## src/rtl/accel_tilt_ctrl.sv

```systemverilog
// Tilt-to-ball-control converter: windowed averaging, dead zone with hysteresis,
// 2-bit speed quantisation and 8-way heading for the maze ball bot.
module accel_tilt_ctrl #(
  parameter int unsigned AVG_LOG2  = 3,
  parameter int unsigned DEAD      = 64,
  parameter int unsigned STEP_LOG2 = 7,
  parameter int unsigned HYST      = 16
) (
  input  logic        clk,
  input  logic        rst,
  input  logic        enable,
  input  logic        sample_valid,
  input  logic [11:0] x_acc,
  input  logic [11:0] y_acc,
  output logic [7:0]  ctrl_out,
  output logic        ctrl_valid
);

  localparam int unsigned AW = 12 + AVG_LOG2;

  localparam logic signed [15:0] T1 = 16'(DEAD);
  localparam logic signed [15:0] T2 = 16'(DEAD + (1 << STEP_LOG2));
  localparam logic signed [15:0] T3 = 16'(DEAD + (2 << STEP_LOG2));
  localparam logic signed [15:0] H1 = T1 - $signed(16'(HYST));
  localparam logic signed [15:0] H2 = T2 - $signed(16'(HYST));
  localparam logic signed [15:0] H3 = T3 - $signed(16'(HYST));

  typedef enum logic [1:0] {ACCUM, COMPUTE, UPDATE} state_t;

  state_t state, state_nxt;
  logic   compute_en, update_en;

  logic [AVG_LOG2-1:0]   count;
  logic signed [AW-1:0]  x_sum, y_sum, x_ext, y_ext, x_total, y_total;
  logic                  take, window_done;
  logic [11:0]           x_avg, y_avg;

  logic [11:0] x_mag_c, y_mag_c, x_mag, y_mag;
  logic [1:0]  x_lvl, y_lvl;
  logic        x_neg, y_neg;

  logic [1:0]  x_speed, y_speed, x_new, y_new;
  logic        moving, moving_new;
  logic [2:0]  dir, dir_new;

  function automatic logic [1:0] level_of(input logic [11:0] mag);
    logic signed [15:0] m;
    m = $signed({4'b0, mag});
    if (m >= T3)      level_of = 2'd3;
    else if (m >= T2) level_of = 2'd2;
    else if (m >= T1) level_of = 2'd1;
    else              level_of = 2'd0;
  endfunction

  function automatic logic [1:0] next_speed(input logic [1:0] lvl, input logic [1:0] cur,
                                            input logic [11:0] mag);
    logic signed [15:0] m;
    logic signed [15:0] hold;
    m = $signed({4'b0, mag});
    case (cur)
      2'd1:    hold = H1;
      2'd2:    hold = H2;
      default: hold = H3;
    endcase
    if (lvl < cur && m >= hold) next_speed = cur;
    else                        next_speed = lvl;
  endfunction

  assign take        = enable && sample_valid;
  assign window_done = take && (count == '1);
  assign x_ext       = {{AVG_LOG2{x_acc[11]}}, x_acc};
  assign y_ext       = {{AVG_LOG2{y_acc[11]}}, y_acc};
  assign x_total     = x_sum + x_ext;
  assign y_total     = y_sum + y_ext;

  // Accumulation runs in every state so samples arriving during COMPUTE/UPDATE
  // land in the next window; the snapshot keeps only the shifted (averaged) bits.
  always_ff @(posedge clk or negedge rst) begin
    if (!rst) begin
      count <= '0;
      x_sum <= '0;
      y_sum <= '0;
      x_avg <= '0;
      y_avg <= '0;
    end else if (!enable) begin
      count <= '0;
      x_sum <= '0;
      y_sum <= '0;
    end else if (take) begin
      if (window_done) begin
        x_avg <= x_total[AW-1:AVG_LOG2];
        y_avg <= y_total[AW-1:AVG_LOG2];
        x_sum <= '0;
        y_sum <= '0;
        count <= '0;
      end else begin
        x_sum <= x_total;
        y_sum <= y_total;
        count <= count + AVG_LOG2'(1);
      end
    end
  end

  always_ff @(posedge clk or negedge rst) begin
    if (!rst) state <= ACCUM;
    else      state <= state_nxt;
  end

  always_comb begin
    state_nxt = state;
    case (state)
      ACCUM:   if (window_done) state_nxt = COMPUTE;
      COMPUTE: state_nxt = UPDATE;
      UPDATE:  state_nxt = window_done ? COMPUTE : ACCUM;
      default: state_nxt = ACCUM;
    endcase
    if (!enable) state_nxt = ACCUM;
  end

  always_comb begin
    compute_en = (state == COMPUTE);
    update_en  = (state == UPDATE);
  end

  assign x_mag_c = x_avg[11] ? (~x_avg + 12'd1) : x_avg;
  assign y_mag_c = y_avg[11] ? (~y_avg + 12'd1) : y_avg;

  always_ff @(posedge clk or negedge rst) begin
    if (!rst) begin
      x_mag <= '0;
      y_mag <= '0;
      x_lvl <= '0;
      y_lvl <= '0;
      x_neg <= 1'b0;
      y_neg <= 1'b0;
    end else if (compute_en) begin
      x_mag <= x_mag_c;
      y_mag <= y_mag_c;
      x_lvl <= level_of(x_mag_c);
      y_lvl <= level_of(y_mag_c);
      x_neg <= x_avg[11];
      y_neg <= y_avg[11];
    end
  end

  always_comb begin
    x_new      = next_speed(x_lvl, x_speed, x_mag);
    y_new      = next_speed(y_lvl, y_speed, y_mag);
    moving_new = (x_new != 2'd0) || (y_new != 2'd0);
    dir_new    = dir;
    case ({x_new != 2'd0, y_new != 2'd0})
      2'b01:   dir_new = y_neg ? 3'd4 : 3'd0;
      2'b10:   dir_new = x_neg ? 3'd6 : 3'd2;
      2'b11: begin
        case ({x_neg, y_neg})
          2'b00:   dir_new = 3'd1;
          2'b01:   dir_new = 3'd3;
          2'b11:   dir_new = 3'd5;
          default: dir_new = 3'd7;
        endcase
      end
      default: dir_new = dir;
    endcase
  end

  always_ff @(posedge clk or negedge rst) begin
    if (!rst) begin
      x_speed    <= '0;
      y_speed    <= '0;
      moving     <= 1'b0;
      dir        <= '0;
      ctrl_valid <= 1'b0;
    end else begin
      ctrl_valid <= 1'b0;
      if (!enable) begin
        x_speed <= '0;
        y_speed <= '0;
        moving  <= 1'b0;
      end else if (update_en) begin
        x_speed    <= x_new;
        y_speed    <= y_new;
        moving     <= moving_new;
        dir        <= dir_new;
        ctrl_valid <= 1'b1;
      end
    end
  end

  assign ctrl_out = {y_speed, x_speed, moving, dir};

endmodule

```

## config.mk

```make
export PLATFORM = ihp-sg13g2
export DESIGN_NAME = accel_tilt_ctrl
export DESIGN_NICKNAME = d
export VERILOG_FILES = /design/src/rtl/accel_tilt_ctrl.sv
export SDC_FILE = /design/constraint.sdc
export NUM_CORES = 1
export LEC_CHECK = 0
export ABC_AREA = 1
export BUFFER_PORTS_ARGS = -buffer_cell sg13g2_buf_2
export CAP_MARGIN = 40
export CORE_ASPECT_RATIO = 1.2
export CORE_UTILIZATION = 50
export CTS_CLUSTER_DIAMETER = 50
export DETAILED_ROUTE_END_ITERATION = 16
export PLACE_DENSITY = 0.77
export SETUP_SLACK_MARGIN = 0.15
export SYNTH_ARGS = -nofsm -noshare
export SYNTH_HDL_FRONTEND = slang
export SYNTH_SLANG_ARGS = --single-unit
```

## constraint.sdc

```tcl
create_clock -name clk -period 2.6 [get_ports clk]
set_clock_uncertainty 0.2 [all_clocks]
set_input_delay 0.65 -clock clk [delete_from_list [all_inputs] [get_ports clk]]
set_output_delay 0.65 -clock clk [all_outputs]
set_load 0.005 [all_outputs]
```

==> results of run 1 <==
-- critical path: cells and delay by family --
kind	cells	cell delay, ps
AND/OR/NAND/NOR	18	1190
AO/OA/AOI/OAI	1	80
XOR/XNOR	1	120
buffers and inverters	1	60
-- sequential cells by signal, summed over array words and instances (netlist names), 3 cells and up --
register and count:
x_sum 15, count 3, y_sum 15, y_mag 8, x_mag 8, dir 3
x_avg 12, y_avg 12
-- layer usage --
metal   track usage, %  share of wire, %  vias up
Metal1               -                 -     2231
Metal2            18.7                54     1823
Metal3            10.3                42      111
Metal4           0.189               4.0        2
Metal5               0            0.0069        -
-- final timing paths --
check	from	to	slack, ps	cells past startpoint
setup / recovery	y_acc[1]	y_avg[11]	460	21
hold / removal	y_sum[0]	y_sum[0]	90	2
setup reg to reg	y_sum[1]	y_avg[11]	670	20
hold reg to reg	y_sum[0]	y_sum[0]	90	2
max in group asynchronous	rst	y_sum[7]	1280	3
min in group asynchronous	rst	y_sum[5]	390	1
-- Yosys cell counts (4+ instances only) --
master,n,share of area (%)
sg13g2_buf_1,11,0.87
sg13g2_nand3_1,27,2.7
sg13g2_inv_1,76,4.5
sg13g2_nand2_2,26,3.1
sg13g2_xnor2_1,19,3.0
sg13g2_o21ai_1,63,6.3
sg13g2_mux2_1,10,2.0
sg13g2_nor2_1,50,4.0
sg13g2_xor2_1,26,4.1
sg13g2_a21o_1,4,0.56
sg13g2_a22oi_1,4,0.47
sg13g2_nand2b_1,12,1.2
sg13g2_nor3_1,10,0.99
sg13g2_nand4_1,5,0.60
sg13g2_nand2_1,133,11
sg13g2_a21oi_1,40,4.0
sg13g2_or2_1,5,0.50
sg13g2_dfrbpq_1,90,48
-- area by class of cell --
type | instances | area, µm² | share of cell area (%)
clock buffer | 17 | 749 | 7.22
sequential | 90 | 4410 | 42.5
clock inverter | 6 | 32.7 | 0.315
multi-input combinational | 448 | 4180 | 40.3
inverter | 76 | 414 | 3.99
timing repair buffer | 70 | 591 | 5.70
-- power by group through the flow --
stage	clock network, µW	logic, µW	registers (µW)
finish	1350	354	1990
global route	1420	395	1990
CTS	1370	354	1990
detailed placement	0	350	2000
global placement	0	334	2000
floorplan	0	258	1990
-- logic make-up (layout without fill, tap and decap cells) --
family          after synthesis  after routing  share of synthesized area [%]
flops                        90             90                           48.2
buf+inv                      92            169                           6.01
xor+xnor                     45             45                           7.15
simple gates                282            282                           25.4
mux                          10             10                           1.98
compound gates              111            111                           11.3
-- metrics by stage --
stage | util [%] | hold slack [ps] | setup slack [ps] | area (µm²)
CTS | 58.8 | 85.8 | 493 | 10400
finish | 58.8 | 87.0 | 464 | 10400
global route | 58.8 | 108 | 312 | 10400
floorplan | - | 61.4 | 419 | 9140
global placement | 54.4 | 69.9 | 251 | 9600
detailed placement | 54.4 | 76.0 | 173 | 9600
==> impl_metrics.ini, run 1 <==
[floorplan]
ioPinCount = 37
die_width_um = 158
rows = 38
chipHeight_um = 183
die_area_um2 = 29000
start_util_pct = 51.8
design.core.area_um2 = 17700
num_tap_cells = 0

[clocking]
cts-hold-fix-buffers = 0
post_cts_resized = 0
cts_inserted_buffers = 17
clock_sink_count = 90
cts.reportedPaths.clkPinSlew_ps = 30
tritoncts = built
htreeDepth = 4
postCtsSetupRepairBufs = 0
root_buffer = sg13g2_buf_8
clk_latency_ps = 290
clockBufferDepth = 2

[drt]
first_iter_violations = 251
dr_total_vias = 4167
dr.pass1.iters = 4
dr_wl_metal3_um = 6010
viasPerCell = 5.89
wl_metal4_um = 585
number_of_nets_still_failing_antenna_checks_after_routing = 0
route.detailed.wl_per_inst_um = 20.5
wirelength_um = 14500
drc_errors = 0
wirelength_metal2_um = 7870

[critical_path]
cp_slowest_stage_delay_ps = 120
crit_fanout = 3
setup.worst_path.end_class = flip-flop
arrival_ps = 2110
data_required_time_at_the_worst_endpoint_ps = 2580
critical_path.startpoint_type = input port
worst_path_max_delay_cell = sg13g2_xor2_1
cp_cell_sequence = buf_2 -> xor2_1 -> nand2b_1 -> o21ai_1 -> nand2_2 -> nand2_2 -> nand2_1 -> nand2_2 -> nand2_2 -> nand3_1 -> nand3_1 -> nand2_1 -> nand3_1 -> nand2_2 -> nand2_2 -> nand2_2 -> nand3_1 -> nand2_1 -> nand2b_2 -> nand3_1 -> nand2_1
setup.worst_path.class = in -> reg
critPathMostFrequentCell = sg13g2_nand2_2

[pwr]
intPower_uw = 3020
sequentialPowerShare_pct = 53.9
sw_frac_of_total_pct = 18.1
peakVddDrop_uv = 4760
report.power.total_uw = 3690
pwr_density_cell_nw_per_um2 = 355
net-switching-power_uw = 668
total_leakage_power_uw = 0.520
share_comb_of_total_power_pct = 9.6
power.clock.fraction_pct = 36.5

[place]
place_hpwl_um = 11300
dp.cells = 684
place_congestion = 0.487
portBuffers = 36

[synthesis]
yosysWarnings = 1
syn_inst = 630
synth-seq-cells = 90
synth.lib_cells_used.distinct = 28
synth_flop_cell = sg13g2_dfrbpq_1
average_cell_area_after_synthesis_um2 = 14.5
seq_area_frac_synth_pct = 48.2
net_count_after_synthesis = 658
cell_area_after_technology_mapping_um2 = 9140

[cells_and_area]
syn2layout_area_growth_pct = 13.5
most-common-layout-cells = sg13g2_nand2_1, sg13g2_dfrbpq_1, sg13g2_inv_1
n_fill_cell = 927
commonest_non_fill_non_tap_cell_in_the_layout = sg13g2_nand2_1
num_antenna_cells = 0
finalNetCount = 731
layoutNonFillerInstCount = 707
layout-drive-gt1-share_pct = 12.0

[sta]
finalCritPeriodShare_pct = 82.2
fanout_violations = 1
setup_total_negative_slack_ps = 0
final_hold_viol_count = 0
number_of_slew_limit_violations_in_the_final_report = 0
fmax_ghz = 0.468
setup_viol_count_final = 0
relSlewSlack_pct = 82.3
finalCriticalPeriod_ps = 2140
rsz0062_at_grt = no
worst_pin_slew_ps = 444

[status]
violations_in_the_final_reports = fanout limit
status = complete, but fails checks

[global_routing]
grt_util_all_layers_pct = 7.00
overflow = 0
first_global_vias = 4214
grt_max_degree = 17
grt_first_pass_wirelength_um = 24100
grt_antenna_before_repair = 0

[hold_path]
hp-class = reg -> reg

[job]
max-cap-violations = 0
Power figures use the tool's default switching activity.
==> run 2: changes to the inputs <==
==> constraint.sdc (replaced) <==
create_clock -name clk -period 2 [get_ports clk]
set_clock_uncertainty 0.2 [all_clocks]
set_input_delay 0.5 -clock clk [delete_from_list [all_inputs] [get_ports clk]]
set_output_delay 0.5 -clock clk [all_outputs]
set_load 0.005 [all_outputs]
==> run 2 against run 1 <==
Effect of this change:
- the run ends with fanout limit, setup timing unresolved
- sequential power increased by 30%
- global-route usage increased by 2.2 points
- critical path depth increased by 2
- utilization increased by 9.2 points
- via count increased by 29%
- clock power increased by 31%
- wire length increased by 51%
- power increased by 41%
- critical path type unchanged
- final cell count increased by 25%
==> impl_metrics.ini, run 2 (same netlist as run 1, synthesis figures left out) <==
[critical_path]
arrival_ps = 2330
critPathMostFrequentCell = sg13g2_buf_1
setup.worst_path.class = in -> reg
crit_fanout = 2
crit_family = buffers and inverters
data_required_time_at_the_worst_endpoint_ps = 1960
timing.critical_path.buf_inv = 18
cp_slowest_stage_delay_ps = 150
cp_cell_sequence = buf_8 -> nor2_2 -> o21ai_1 -> nand2_2 -> buf_1 -> buf_1 -> buf_2 -> buf_1 -> buf_1 -> buf_1 -> buf_2 -> buf_1 -> buf_2 -> buf_2 -> buf_2 -> buf_2 -> buf_1 -> buf_1 -> buf_1 -> buf_2 -> buf_1 -> nand2_1 -> o21ai_1
critical_path.startpoint_type = input port
setup.worst_path.end_class = flip-flop
worst_path_max_delay_cell = sg13g2_o21ai_1

[floorplan]
die_width_um = 158
rows = 38
die_area_um2 = 29000
num_tap_cells = 0
chipHeight_um = 183
design.core.area_um2 = 17700
ioPinCount = 37
start_util_pct = 51.8

[global_routing]
grt_first_pass_wirelength_um = 31200
grt_util_all_layers_pct = 9.24
grt_max_degree = 17
grt_antenna_before_repair = 0
first_global_vias = 5016
overflow = 0

[sta]
worst_pin_slew_ps = 350
fmax_ghz = 0.423
number_of_slew_limit_violations_in_the_final_report = 0
fanout_violations = 1
final_hold_viol_count = 0
finalCriticalPeriod_ps = 2360
rsz0062_at_grt = yes
postLayoutSetupSlackWorst_ps = -364
finalCritPeriodShare_pct = 118
relSlewSlack_pct = 86.0
setup_viol_count_final = 42

[clocking]
cts.reportedPaths.clkPinSlew_ps = 30
tritoncts = built
htreeDepth = 4
root_buffer = sg13g2_buf_8
clk_latency_ps = 300
clockBufferDepth = 2
cts-hold-fix-buffers = 0
cts_inserted_buffers = 17
clock_sink_count = 90

[cells_and_area]
commonest_non_fill_non_tap_cell_in_the_layout = sg13g2_buf_1
layout-drive-gt1-share_pct = 18.7
num_antenna_cells = 0
syn2layout_area_growth_pct = 31.2
finalNetCount = 905
final_instance_area_um2 = 12000
reg_top3 = x_sum x15, y_sum x15
most-common-layout-cells = sg13g2_buf_1, sg13g2_nand2_1, sg13g2_dfrbpq_1

[place]
placement.cell_area_um2 = 9840
portBuffers = 36
place_congestion = 0.482
pre_cts_ws_ps = -222
place_hpwl_um = 11900

[pwr]
pwr_density_cell_nw_per_um2 = 432
peakVddDrop_uv = 7560
report.power.total_uw = 5180
total_leakage_power_uw = 0.452

[drt]
first_iter_violations = 395
wirelength_metal2_um = 11400
dr_total_vias = 5387
drc_errors = 0
route.detailed.wl_per_inst_um = 24.7
viasPerCell = 6.11
wl_metal4_um = 2790
wirelength_um = 21800
number_of_nets_still_failing_antenna_checks_after_routing = 0
dr_wl_metal3_um = 7600
dr.pass1.iters = 5

[status]
status = complete, but fails checks
violations_in_the_final_reports = fanout limit, setup timing

[hold_path]
hp-class = reg -> reg

[job]
max-cap-violations = 0
-- run 2: changes by cell type in the layout (fill, tap and decap cells not counted), moves of 3 or more --
cell / change
sg13g2_buf_1: +119
sg13g2_buf_2: +47
sg13g2_nand2_1: -8
sg13g2_nand2_2: +8
sg13g2_a21oi_1: -7
sg13g2_a21oi_2: +7
sg13g2_buf_8: +5
sg13g2_dfrbpq_1: -3
sg13g2_dfrbpq_2: +3
sg13g2_nor2_1: -3
sg13g2_nor2_2: +3
-- run 2: worst min-delay path, cell delays in order (launching register included) --
cell             delay, ps
sg13g2_dfrbpq_1        170
sg13g2_nand2_1          40
sg13g2_o21ai_1          40
-- run 2: layout make-up --
type / count / area, µm²
clock buffers: 17 / 749
clock inverters: 6 / 32.7
fillers: 787 / 5650
inverters: 76 / 415
multi-input cells: 448 / 4280
flip-flops and latches: 90 / 4410
repair buffers: 244 / 2100
-- run 2: worst paths after layout --
check | cells after the start | startpoint | end | slack (ps)
max in group asynchronous | 3 | rst | x_sum[5] | 790
setup / recovery | 23 | x_acc[1] | x_sum[2] | -360
hold reg to reg | 2 | dir[2] | dir[2] | 80
min in group asynchronous | 1 | rst | y_avg[3] | 250
setup reg to reg | 22 | x_sum[1] | x_sum[4] | -330
hold / removal | 2 | dir[2] | dir[2] | 80
-- run 2: repair_timing --
action | in CTS | in global routing
resized for setup | 5 | 80
setup buffers | 112 | 29
endpoints found under the setup margin | 10 | 45
pin swaps | 4 | 22
-- run 2: routing by layer --
layer,part of all wire (%),vias to the layer above,global-route usage [%]
Metal1,-,2590,-
Metal3,35,358,11.8
Metal5,0.073,-,0
Metal2,52,2429,25.4
Metal4,13,10,1.73
-- run 2: report_power, final --
group / switching (µW) / internal, µW
Clock: 563 / 1210
Sequential: 49.8 / 2540
Combinational: 449 / 378
-- run 2: per-stage QoR --
stage / util [%] / hold slack, ps / cells / TNS, ps
4_1_cts: 65.2 / 89.1 / 852 / 0
3_5_place_dp: 55.7 / 80.1 / 717 / -3160
6_report: 68.0 / 84.5 / 881 / -8240
3_3_place_gp: 55.7 / 72.5 / 717 / -1800
2_1_floorplan: - / 61.4 / 630 / -52.5
5_1_grt: 68.0 / 102 / 881 / -12150
